## src/rtl/core_pkg.sv

```systemverilog
// Core-wide widths, address/instruction types and the fetch buffer entry layout.
package core_pkg;

    localparam int XLEN = 32;
    localparam int ILEN = 32;

    typedef logic [XLEN-1:0] addr_t;
    typedef logic [ILEN-1:0] instr_t;

    localparam addr_t RESET_PC_DEFAULT = 32'h0000_0000;

    typedef struct packed {
        addr_t  pc;
        instr_t instr;
    } fetch_entry_t;

    // Sequential word address; wraps naturally at the top of the address space.
    function automatic addr_t next_pc(input addr_t pc);
        return pc + addr_t'(4);
    endfunction

endpackage

```

## src/rtl/fetch_fifo.sv

```systemverilog
// Instruction buffer between fetch and decode: synchronous FIFO with a flush
// that empties it in one edge and takes priority over push/pop.
module fetch_fifo #(
    parameter int DEPTH = 4,
    parameter int WIDTH = 64
) (
    input  logic                       clk,
    input  logic                       rst_n,
    input  logic                       flush,
    input  logic                       push,
    input  logic [WIDTH-1:0]           push_data,
    input  logic                       pop,
    output logic [WIDTH-1:0]           head_data,
    output logic                       empty,
    output logic [$clog2(DEPTH):0]     count
);

    localparam int PTR_W = $clog2(DEPTH);
    localparam int CNT_W = PTR_W + 1;

    logic [WIDTH-1:0] mem_q [DEPTH];
    logic [PTR_W-1:0] rd_ptr_q, rd_ptr_d;
    logic [PTR_W-1:0] wr_ptr_q, wr_ptr_d;
    logic [CNT_W-1:0] count_q, count_d;
    logic             do_push, do_pop, full;

    always_comb begin
        full     = (count_q == CNT_W'(DEPTH));
        do_pop   = pop && (count_q != '0) && !flush;
        // A push into a full buffer is only legal alongside a pop.
        do_push  = push && !flush && (!full || do_pop);
        rd_ptr_d = rd_ptr_q;
        wr_ptr_d = wr_ptr_q;
        count_d  = count_q;
        if (flush) begin
            rd_ptr_d = '0;
            wr_ptr_d = '0;
            count_d  = '0;
        end else begin
            if (do_push) wr_ptr_d = wr_ptr_q + PTR_W'(1);
            if (do_pop)  rd_ptr_d = rd_ptr_q + PTR_W'(1);
            count_d = count_q + CNT_W'(do_push) - CNT_W'(do_pop);
        end
    end

    always_ff @(posedge clk or negedge rst_n) begin
        if (!rst_n) begin
            rd_ptr_q <= '0;
            wr_ptr_q <= '0;
            count_q  <= '0;
        end else begin
            rd_ptr_q <= rd_ptr_d;
            wr_ptr_q <= wr_ptr_d;
            count_q  <= count_d;
        end
    end

    always_ff @(posedge clk) begin
        if (do_push) mem_q[wr_ptr_q] <= push_data;
    end

    assign head_data = mem_q[rd_ptr_q];
    assign empty     = (count_q == '0);
    assign count     = count_q;

endmodule

```

## src/rtl/fetch.sv

```systemverilog
// Instruction fetch front end: PC ownership, credit-limited request issue to a
// one-cycle instruction memory, redirect flush/discard, and the decode-side buffer.
module fetch
    import core_pkg::*;
#(
    parameter addr_t RESET_PC   = RESET_PC_DEFAULT,
    parameter int    FIFO_DEPTH = 4
) (
    input  logic        clk,
    input  logic        rstn,
    output logic        imem_readable,
    output logic [31:0] imem_pc,
    input  logic [31:0] imem_pc_in,
    input  logic [31:0] imem_command,
    input  logic        imem_command_ready,
    input  logic        redirect_valid,
    input  logic [31:0] redirect_pc,
    output logic        if_valid,
    input  logic        if_ready,
    output logic [31:0] if_pc,
    output logic [31:0] if_instr
);

    localparam int CNT_W = $clog2(FIFO_DEPTH) + 1;
    localparam logic [CNT_W:0] CREDIT_MAX = (CNT_W + 1)'(FIFO_DEPTH);

    logic             imem_readable_q, imem_readable_d;
    addr_t            imem_pc_q, imem_pc_d;
    addr_t            fetch_pc_q, fetch_pc_d;
    logic [1:0]       inflight_q, inflight_d;
    logic [1:0]       discard_q, discard_d;

    logic             resp_take, push, pop, fifo_empty;
    logic [CNT_W-1:0] fifo_count;
    logic [CNT_W:0]   occ_next, credit_used;
    fetch_entry_t     push_entry, head_entry;

    always_comb begin
        // Responses with nothing outstanding are spurious and ignored.
        resp_take  = imem_command_ready && (inflight_q != 2'd0);
        push       = resp_take && (discard_q == 2'd0) && !redirect_valid;
        pop        = !fifo_empty && if_ready && !redirect_valid;
        push_entry = '{pc: imem_pc_in, instr: imem_command};

        inflight_d  = inflight_q + 2'(imem_readable_q) - 2'(resp_take);
        occ_next    = {1'b0, fifo_count} + (CNT_W + 1)'(push) - (CNT_W + 1)'(pop);
        credit_used = occ_next + (CNT_W + 1)'(inflight_d);

        imem_readable_d = 1'b0;
        imem_pc_d       = imem_pc_q;
        fetch_pc_d      = fetch_pc_q;
        discard_d       = discard_q;

        if (redirect_valid) begin
            // Everything still outstanding after this edge belongs to the old path.
            discard_d       = inflight_d;
            imem_readable_d = 1'b1;
            imem_pc_d       = redirect_pc;
            fetch_pc_d      = next_pc(redirect_pc);
        end else begin
            if (resp_take && (discard_q != 2'd0)) discard_d = discard_q - 2'd1;
            if (credit_used < CREDIT_MAX) begin
                imem_readable_d = 1'b1;
                imem_pc_d       = fetch_pc_q;
                fetch_pc_d      = next_pc(fetch_pc_q);
            end
        end
    end

    always_ff @(posedge clk or negedge rstn) begin
        if (!rstn) begin
            imem_readable_q <= 1'b0;
            imem_pc_q       <= RESET_PC;
            fetch_pc_q      <= RESET_PC;
            inflight_q      <= 2'd0;
            discard_q       <= 2'd0;
        end else begin
            imem_readable_q <= imem_readable_d;
            imem_pc_q       <= imem_pc_d;
            fetch_pc_q      <= fetch_pc_d;
            inflight_q      <= inflight_d;
            discard_q       <= discard_d;
        end
    end

    fetch_fifo #(
        .DEPTH (FIFO_DEPTH),
        .WIDTH ($bits(fetch_entry_t))
    ) u_fifo (
        .clk       (clk),
        .rst_n     (rstn),
        .flush     (redirect_valid),
        .push      (push),
        .push_data (push_entry),
        .pop       (pop),
        .head_data (head_entry),
        .empty     (fifo_empty),
        .count     (fifo_count)
    );

    assign imem_readable = imem_readable_q;
    assign imem_pc       = imem_pc_q;
    assign if_valid      = !fifo_empty;
    assign if_pc         = fifo_empty ? 32'h0 : head_entry.pc;
    assign if_instr      = fifo_empty ? 32'h0 : head_entry.instr;

endmodule

```

## config.mk

```make
export PLATFORM = ihp-sg13g2
export DESIGN_NAME = fetch
export DESIGN_NICKNAME = d
export VERILOG_FILES = /design/src/rtl/core_pkg.sv /design/src/rtl/fetch_fifo.sv /design/src/rtl/fetch.sv
export SDC_FILE = /design/constraint.sdc
export NUM_CORES = 1
export LEC_CHECK = 0
export BUFFER_PORTS_ARGS = -buffer_cell sg13g2_buf_2
export CAP_MARGIN = 20
export CORE_UTILIZATION = 37
export CTS_CLUSTER_DIAMETER = 30
export DETAILED_ROUTE_END_ITERATION = 8
export PLACE_DENSITY = 0.64
export SLEW_MARGIN = 10
export SYNTH_ARGS = -nofsm -noshare
export SYNTH_HDL_FRONTEND = slang
export SYNTH_SLANG_ARGS = --single-unit
```

## constraint.sdc

```tcl
create_clock -name clk -period 5.05 [get_ports clk]
set_clock_uncertainty 0.2 [all_clocks]
set_input_delay 0.2525 -clock clk [delete_from_list [all_inputs] [get_ports clk]]
set_output_delay 0.2525 -clock clk [all_outputs]
set_load 0.03 [all_outputs]
```

==> impl_metrics.json, run 1 <==
{
  "crit_type": "in2reg",
  "synthCells": 1265,
  "leakagePower_nw": 2750,
  "finalHoldViolCount": 0,
  "tightest_slew_ps": 619,
  "cp_max_fo": 8,
  "dr_wl_metal3_um": 26200,
  "vias": 11700,
  "drv_fanout": 1,
  "final_area_um2": 41600,
  "cts.repair.resized": 0,
  "startpoint_type": "input pin",
  "cpMaxStageDelayCell": "a221oi_1",
  "n_tap_cell": 0,
  "tritoncts": "done",
  "grt_max_degree": 17,
  "hold_class": "in2reg",
  "ys_types": 35,
  "die_y_um": 319,
  "gr-total-overflow": 0,
  "cts_max_level": 4,
  "dr.pass1.iters": 4,
  "clock-sinks": 332,
  "fin_crit_sh_pct": 56.1,
  "drt_iter0_drc": 505,
  "nets": 2066,
  "gp_congestion": 0.524,
  "die_area_um2": 102000,
  "cp-end-kind": "flip-flop",
  "cap_violations": 0,
  "rsz0062_at_grt": "no",
  "grt_pass1_wl_um": 92200,
  "core-area_um2": 79400,
  "dp.final_hpwl_um": 44000,
  "wl_um": 60200,
  "portBuffers": 198,
  "crit_path_cell_trace": "dlygate4sd3_1 -> buf_2 -> nor4_2 -> buf_1 -> a21o_1 -> a221oi_1 -> a221oi_1 -> buf_1 -> buf_1 -> buf_1 -> mux2_1 -> mux2_1",
  "syn_to_final_growth_pct": 39.0,
  "rows": 74,
  "rrSetupSlack_ps": 2270,
  "clock_path_buffers": 3,
  "track_usage_pct": 7.65,
  "fmax_ghz": 0.353,
  "grt_pass1_vias": 12600,
  "clock_latency_ps": 330,
  "path_clk_slew_ps": 20,
  "syn_area_um2": 29900,
  "cts_buffers": 120,
  "violations": "fanout limit",
  "crit_family": "buffers and inverters",
  "finalMaxSlewViolations": 0,
  "synth_seq_area_share_pct": 54.4,
  "ys_ff_latch": 332,
  "initial_core_util_pct": 37.7,
  "synth_area_per_cell_um2": 23.6,
  "wl_per_cell_um": 29.4,
  "power.total_mw": 11.6,
  "wl_metal2_um": 33100,
  "crit_arrival_ps": 2840,
  "status": "finished, violations left",
  "layout_common_cells": "dfrbpq_1 (332), mux2_1 (310), tiehi (256)",
  "crit_top_cell": "buf_1",
  "drt_drc_violations_left": 0,
  "critPathBufInv": 6,
  "cellPowerDensity_nw_per_um2": 279,
  "period_needed_ps": 2830,
  "required_ps": 5060,
  "peakVddDrop_uv": 5480,
  "tns_ps": 0,
  "holdWs_ps": 96.6,
  "antenna_found_initial": 0,
  "cts_root_buf": "buf_16",
  "setup_viol": 0,
  "ant_nets": 0,
  "die_x_um": 319,
  "drive_gt1_share_pct": 18.4,
  "final_common_cell": "dfrbpq_1",
  "io_pins": 199,
  "relSlewSlack_pct": 75.3,
  "yosys_warnings": 1,
  "diodes": 0,
  "dr_wl_metal4_um": 813,
  "avgViaCountPerCell": 5.72,
  "cpPeakStageDelay_ps": 420,
  "dpl_cell_area_um2": 33300
}
area by class of cell:
| cell class | count | area (µm²) |
|---|---|---|
| clock buffers | 145 | 6230 |
| clock inverters | 58 | 385 |
| fillers | 4092 | 37800 |
| inverters | 17 | 94.3 |
| multi-input cells | 815 | 12400 |
| flip-flops and latches | 332 | 16300 |
| tie cells | 256 | 1860 |
| repair buffers | 423 | 4330 |
metal layers:
metal | GRT usage (%) | up-vias | part of all wire, %
Metal3 | 11.9 | 153 | 44
Metal1 | - | 6178 | -
Metal5 | 0 | - | 0.0066
Metal2 | 19.3 | 5379 | 55
Metal4 | 0.0584 | 2 | 1.4
cell families (layout without fill, tap and decap cells):
kind of cell / Yosys count / count (layout) / share of synthesized area (%)
DFF: 332 / 332 / 54.4
and+or+nand+nor: 318 / 318 / 9.94
buffers and inverters: 117 / 643 / 4.13
other: 1 / 256 / 0.0243
AOI/OAI and AO/OA: 102 / 102 / 3.56
muxes: 374 / 374 / 27.0
xor gates and xnor gates: 21 / 21 / 1.02
per-stage QoR:
| stage | worst slack, ps | utilization [%] | instances |
|---|---|---|---|
| after detailed placement | 2240 | 42.0 | 1744 |
| after CTS | 2190 | 52.4 | 2046 |
| after floorplan | 3190 | - | 1520 |
| after global routing | 2100 | 52.4 | 2046 |
| final | 2220 | 52.4 | 2046 |
| after global placement | 2320 | 42.0 | 1744 |
sequential cells by signal, indices dropped and copies added, names as in the netlist:
signal,count
imem_readable,1
fetch_pc_q,32
u_fifo.count,3
discard_q,2
imem_pc,32
u_fifo.rd_ptr_q,2
u_fifo.mem_q,256
u_fifo.wr_ptr_q,2
inflight_q,2
where the power goes:
group	internal (mW)	switching, mW
combinational	0.932	0.747
clock	3.97	1.32
sequential	4.38	0.248
total	9.28	2.31
final timing paths:
check | start | to | cells after the start
min in group asynchronous | rstn | fetch_pc_q[22] | 2
hold / removal | imem_command_ready | inflight_q[0] | 4
hold reg to reg | u_fifo.mem_q[3][43] | u_fifo.mem_q[3][43] | 1
setup reg to reg | inflight_q[0] | imem_pc[22] | 11
setup / recovery | redirect_valid | imem_pc[22] | 12
max in group asynchronous | rstn | u_fifo.wr_ptr_q[1] | 6
worst reg2reg max path, stage by stage, from the launching register on:
cell      delay [ps]
dfrbpq_1         220
o21ai_1          180
nor4_2           160
buf_1            200
a21o_1           150
a221oi_1          80
a221oi_1         420
buf_1            310
buf_1            210
buf_1            220
mux2_1           200
mux2_1           110
what timing repair did:
item	4_1_cts	5_1_grt
setup endpoints to repair	0	0
setup buffers	0	0
endpoints found under the hold margin	311	0
hold buffers	99	0
synth_stat cells:
cell / number / area share, %
nor2_1: 33 / 0.80
nand4_1: 19 / 0.69
a21oi_1: 21 / 0.64
or2_1: 7 / 0.21
nand2_1: 48 / 1.2
nor3_1: 12 / 0.36
buf_1: 47 / 1.1
nand2b_1: 11 / 0.33
dfrbpq_1: 332 / 54
xnor2_1: 12 / 0.58
buf_16: 3 / 0.45
mux4_1: 64 / 8.2
nor2b_1: 24 / 0.73
and3_1: 4 / 0.17
a21o_1: 14 / 0.59
buf_8: 14 / 1.1
nor4_2: 1 / 0.073
nand2_2: 1 / 0.036
inv_1: 16 / 0.29
or4_1: 17 / 0.83
nor4_1: 6 / 0.22
or3_1: 6 / 0.25
nand3b_1: 8 / 0.34
tiehi: 1 / 0.024
mux2_1: 310 / 19
and2_1: 82 / 2.5
nand3_1: 36 / 1.1
a221oi_1: 12 / 0.58
and4_1: 3 / 0.15
buf_2: 35 / 1.1
o21ai_1: 42 / 1.3
a22oi_1: 13 / 0.47
inv_2: 1 / 0.024
xor2_1: 9 / 0.44
buf_4: 1 / 0.049
No activity file was read; power rests on OpenSTA's default activity.
==> run 2, diff against run 1 <==
==> constraint.sdc (replaced) <==
create_clock -name clk -period 2.67 [get_ports clk]
set_clock_uncertainty 0.2 [all_clocks]
set_input_delay 0.1335 -clock clk [delete_from_list [all_inputs] [get_ports clk]]
set_output_delay 0.1335 -clock clk [all_outputs]
set_load 0.03 [all_outputs]
==> run 2 against run 1 <==
Compared with the run above:
- the flow still finishes with violations (fanout limit)
- critical path type unchanged
- design area rose by 1.0%
- non-clock buffer count rose by 24
- first-iteration DRC count fell by 3.8%
- count of clock-buffer cells in the layout rose by 1
- sequential share of layout area fell by 0.39 points
- power rose by 91%
- global-route usage fell by 0.051 points
- largest cell class unchanged
- sequential power rose by 89%
- combinational power rose by 95%
==> impl_metrics.json, run 2 (synthesis gave the netlist of run 1 again) <==
{
  "status": "finished, violations left",
  "violations": "fanout limit",
  "drv_fanout": 1,
  "wl_metal2_um": 32800,
  "initial_core_util_pct": 37.7,
  "cpMaxStageDelayCell": "a221oi_1",
  "syn_to_final_growth_pct": 40.4,
  "clock-sinks": 332,
  "rsz0062_at_grt": "no",
  "drive_gt1_share_pct": 20.1,
  "tns_ps": 0,
  "drt_iter0_drc": 486,
  "cts.repair.resized": 0,
  "cts_max_level": 4,
  "cpPeakStageDelay_ps": 380,
  "hold_class": "reg2reg",
  "period_needed_ps": 2300,
  "p_sw_mw": 4.41,
  "io_pins": 199,
  "required_ps": 2680,
  "dr_wl_metal4_um": 814,
  "finalMaxSlewViolations": 0,
  "layout_common_cells": "dfrbpq_1 (332), mux2_1 (310), tiehi (256)",
  "cts_buffers": 125,
  "crit_arrival_ps": 2310,
  "dr_wl_metal3_um": 26100,
  "fin_ws_ps": 371,
  "top_register": "u_fifo.mem_q",
  "die_area_um2": 102000,
  "cts_root_buf": "buf_16",
  "core-area_um2": 79400,
  "cp_max_fo": 8,
  "p_sw_share_pct": 20.0,
  "tritoncts": "done",
  "fin_crit_sh_pct": 86.1,
  "power.internal_mw": 17.7,
  "pre_cts_ws_ps": 177,
  "rows": 74,
  "wl_um": 59700,
  "cp-end-kind": "flip-flop",
  "finalHoldViolCount": 0,
  "antenna_found_initial": 0,
  "dp.final_hpwl_um": 43800,
  "tightest_slew_ps": 516,
  "dr.pass1.iters": 4,
  "portBuffers": 198,
  "peakVddDrop_uv": 7860,
  "cap_violations": 0,
  "startpoint_type": "input pin",
  "crit_type": "in2reg",
  "die_y_um": 319,
  "largest_register_ffs": 256,
  "diodes": 0,
  "fmax_ghz": 0.435,
  "gr-total-overflow": 0,
  "vias": 11900,
  "gp_congestion": 0.523,
  "clock_latency_ps": 330,
  "relSlewSlack_pct": 79.4,
  "final_common_cell": "dfrbpq_1",
  "ant_nets": 0,
  "avgViaCountPerCell": 5.70,
  "combPwrFrac_pct": 14.8,
  "fillers": 4030,
  "track_usage_pct": 7.60,
  "crit_path_cell_trace": "dlygate4sd3_1 -> buf_2 -> buf_4 -> buf_1 -> nand4_1 -> a221oi_1 -> nand3_1 -> buf_1 -> nor4_1 -> nand2b_1 -> nand4_1",
  "die_x_um": 319,
  "cellPowerDensity_nw_per_um2": 526,
  "clock_path_buffers": 3,
  "leakagePower_nw": 2740,
  "p_seq_share_pct": 39.6,
  "drt_drc_violations_left": 0,
  "wl_per_cell_um": 28.7,
  "grt_max_degree": 17,
  "power.share.clock_pct": 45.6,
  "grt_pass1_wl_um": 91900,
  "n_tap_cell": 0,
  "setup_viol": 0,
  "grt_pass1_vias": 12800,
  "nets": 2095,
  "path_clk_slew_ps": 20
}
[run 2: final timing paths]
check                                    start                   to  slack (ps)  depth (start not counted)
setup reg to reg                 inflight_q[1]  u_fifo.mem_q[0][31]         440                          8
min in group asynchronous                 rstn       fetch_pc_q[13]         200                          2
hold / removal             u_fifo.mem_q[1][40]  u_fifo.mem_q[1][40]         110                          1
setup / recovery                redirect_valid       fetch_pc_q[24]         370                         11
hold reg to reg            u_fifo.mem_q[1][40]  u_fifo.mem_q[1][40]         110                          1
max in group asynchronous                 rstn        fetch_pc_q[4]        1340                          5
[run 2: power groups by stage]
stage | clock network (mW) | logic [mW] | registers [mW]
after global routing | 10.4 | 3.53 | 8.85
after floorplan | 0 | 2.49 | 8.79
after global placement | 0 | 3.10 | 8.76
final | 10.1 | 3.27 | 8.75
after detailed placement | 0 | 3.16 | 8.79
after CTS | 10.1 | 3.28 | 8.76
[run 2: cell type report]
| cell class | instances | area [µm²] | area share, % |
|---|---|---|---|
| flip-flops and latches | 332 | 16300 | 38.7 |
| inverters | 17 | 94.3 | 0.225 |
| repair buffers | 447 | 4650 | 11.1 |
| tie cells | 256 | 1860 | 4.43 |
| clock inverters | 68 | 459 | 1.09 |
| clock buffers | 146 | 6250 | 14.9 |
| multi-input cells | 815 | 12400 | 29.6 |
[run 2: worst max-delay path, delay by kind of cell]
family,cells,cell delay (ps)
buffers and inverters,5,930
AOI/OAI and AO/OA,1,380
and+or+nand+nor,5,850
[run 2: metal layers]
metal   share of wire, %  GRT usage, %  up-vias
Metal1                 -             -     6253
Metal2                55          19.1     5433
Metal4               1.4        0.0292        3
Metal5             0.017             0        -
Metal3                44          12.0      181
[run 2: what timing repair did]
action                                  4_1_cts  5_1_grt
hold buffers                                102        0
endpoints found under the setup margin        0        2
endpoints found under the hold margin       332        0
setup buffers                                 0        2
[run 2: stage by stage]
| stage | utilization (%) | power, mW | area, µm² | hold WS, ps | instances |
|---|---|---|---|---|---|
| 6_report | 52.9 | 22.1 | 42000 | 113 | 2081 |
| 5_1_grt | 52.9 | 22.8 | 42000 | 121 | 2081 |
| 4_1_cts | 52.9 | 22.2 | 42000 | 116 | 2079 |
| 3_5_place_dp | 42.3 | 11.9 | 33600 | 109 | 1763 |
| 3_3_place_gp | 42.3 | 11.9 | 33600 | 108 | 1763 |
| 2_1_floorplan | - | 11.3 | 31800 | 30.5 | 1520 |
==> run 3, diff against run 2 <==
--- a/config.mk
+++ b/config.mk
@@ -5,6 +5,7 @@
 export SDC_FILE = /design/constraint.sdc
 export NUM_CORES = 1
 export LEC_CHECK = 0
+export ABC_AREA = 1
 export BUFFER_PORTS_ARGS = -buffer_cell sg13g2_buf_2
 export CAP_MARGIN = 20
 export CORE_UTILIZATION = 37
==> run 3 against run 2 <==
Compared with the run above:
- the flow still finishes with violations (fanout limit)
- setup slack worse by 320 ps
- combinational power is 25% higher
- critical path depth is 8 higher
- design area is 0.90% lower
- utilization is 1.1 points higher
- critical path type unchanged
- routed wire length is 3.0% higher
- synthesized area is 3.3% lower
- sequential cell count stayed put
- via count is 22% higher
- maximum frequency is 12% lower
- global-route usage is 0.50 points higher
- largest power group unchanged
==> impl_metrics.json, run 3 <==
{
  "status": "finished, violations left",
  "violations": "fanout limit",
  "crit_arrival_ps": 2610,
  "relSlewSlack_pct": 88.9,
  "critPathLaunch": "redirect_valid",
  "drive_gt1_share_pct": 15.3,
  "clock_path_buffers": 3,
  "drt_drc_violations_left": 0,
  "startpoint_type": "input pin",
  "cpMaxStageDelayCell": "dlygate4sd3_1",
  "fin_crit_sh_pct": 98.0,
  "path_clk_slew_ps": 20,
  "r2r-start": "fetch_pc_q[2]",
  "ys_types": 28,
  "place_inst": 2406,
  "netlist.area_leader.share_pct": 56.2,
  "hold_class": "reg2reg",
  "syn_to_final_growth_pct": 43.8,
  "clock_latency_ps": 330,
  "final_area_um2": 41600,
  "finalMaxSlewViolations": 0,
  "period_needed_ps": 2620,
  "grt_pass1_vias": 15000,
  "cts_root_buf": "buf_16",
  "vias": 14400,
  "gp_congestion": 0.553,
  "gr-total-overflow": 0,
  "crit_path_cell_trace": "dlygate4sd3_1 -> buf_2 -> inv_8 -> buf_2 -> o21ai_1 -> nor3_2 -> nand4_1 -> nor3_2 -> nand4_1 -> buf_2 -> nor3_2 -> nand4_1 -> buf_2 -> nor3_2 -> buf_1 -> nand2b_1 -> nand2_1 -> nand3_1 -> o21ai_1",
  "tightest_slew_ps": 279,
  "synth_common_cells": "dfrbpq_1 (332), o21ai_1 (292), a21oi_1 (248)",
  "antenna_found_initial": 0,
  "portBuffers": 198,
  "cap_violations": 0,
  "grt_max_degree": 17,
  "finalNonFillerCells": 2721,
  "ys_ff_latch": 332,
  "fmax_ghz": 0.382,
  "synthFlopType": "dfrbpq_1",
  "dp.final_hpwl_um": 44900,
  "track_usage_pct": 8.10,
  "rows": 73,
  "drt_iter0_drc": 801,
  "synth_area_per_cell_um2": 15.5,
  "power.total_mw": 23.3,
  "cpPeakStageDelay_ps": 360,
  "required_ps": 2660,
  "setup_viol": 0,
  "synthCells": 1862,
  "leakagePower_nw": 2550,
  "n_tap_cell": 0,
  "grt_pass1_wl_um": 96800,
  "cts_buffers": 123,
  "dpl_cell_area_um2": 33200,
  "crit_type": "in2reg",
  "die_area_um2": 99000,
  "initial_core_util_pct": 37.5,
  "min_from": "u_fifo.mem_q[1][57]",
  "cellPowerDensity_nw_per_um2": 560,
  "cts_max_level": 4,
  "syn_area_um2": 28900,
  "final_util_pct": 54.0,
  "final_common_cell": "dfrbpq_1",
  "dr.pass1.iters": 4,
  "finalHoldViolCount": 0,
  "nets": 2743,
  "clock-sinks": 332,
  "synth.largest_area_cell": "dfrbpq_1",
  "layout_common_cells": "dfrbpq_1 (332), o21ai_1 (292), tiehi (256)",
  "synthTopCellsByArea": "dfrbpq_1 (56%), o21ai_1 (9.2%), a21oi_1 (7.8%), nand2_1 (6.1%), nand2b_1 (4.9%)",
  "cp_max_fo": 8,
  "die_y_um": 315,
  "largest_register_ffs": 256,
  "diodes": 0,
  "top_register": "u_fifo.mem_q",
  "peakVddDrop_uv": 8130,
  "die_x_um": 315,
  "core-area_um2": 77100,
  "wl_um": 61500,
  "wl_per_cell_um": 22.6,
  "cp-end-kind": "flip-flop",
  "avgViaCountPerCell": 5.31,
  "tritoncts": "done",
  "ant_nets": 0,
  "yosys_warnings": 1,
  "drv_fanout": 1,
  "synth_seq_area_share_pct": 56.2,
  "io_pins": 199,
  "synthMostInstantiatedCell": "dfrbpq_1"
}
run 3: metal layers:
layer,up-vias,wire (µm),GRT usage (%)
Metal1,7720,-,-
Metal2,6521,32900,19.6
Metal3,203,27300,13.2
Metal4,0,1270,0.146
Metal5,-,0,0
run 3: logic make-up after synthesis:
group	synth area share, %
xor gates and xnor gates	0.903
and+or+nand+nor	18.0
other	0.0251
muxes	0.502
AOI/OAI and AO/OA	17.1
buffers and inverters	7.17
DFF	56.2
run 3: stage by stage:
stage          setup TNS [ps]  setup WS [ps]  hold slack (ps)
6_report                    0           53.2             83.3
5_1_grt                  -101          -37.1             94.8
4_1_cts                     0           38.7             85.7
3_3_place_gp                0            112             75.3
2_1_floorplan               0            554             30.5
3_5_place_dp                0           45.6             78.6
run 3: final timing paths:
| check | to | slack [ps] | depth (start not counted) |
|---|---|---|---|
| max | fetch_pc_q[27] | 50 | 19 |
| max in group asynchronous | fetch_pc_q[6] | 1370 | 5 |
| max reg2reg | fetch_pc_q[27] | 230 | 17 |
| min | u_fifo.mem_q[1][57] | 80 | 2 |
| min reg2reg | u_fifo.mem_q[1][57] | 80 | 2 |
| min in group asynchronous | imem_pc[27] | 190 | 2 |
run 3: repair_timing:
item                                   4_1_cts  5_1_grt
setup buffers                                0       10
endpoints found under the hold margin      327        0
gates resized for setup                      0        3
setup endpoints to repair                    0        7
hold buffers                               101        0
run 3: cell type report:
type | count | area, µm²
timing repair buffer | 534 | 5260
fill | 4245 | 35500
multi-input combinational | 1215 | 10600
sequential | 332 | 16300
clock buffer | 145 | 6230
clock inverter | 59 | 408
inverter | 180 | 994
tie | 256 | 1860
run 3: critical path: cells and delay by family:
kind            cells  cell delay, ps
simple gates       10            1300
buf+inv             7            1000
compound gates      2             150
run 3: where the power goes:
group	internal (mW)	switching (mW)
sequential	8.74	0.483
combinational	1.62	2.48
clock	7.51	2.48
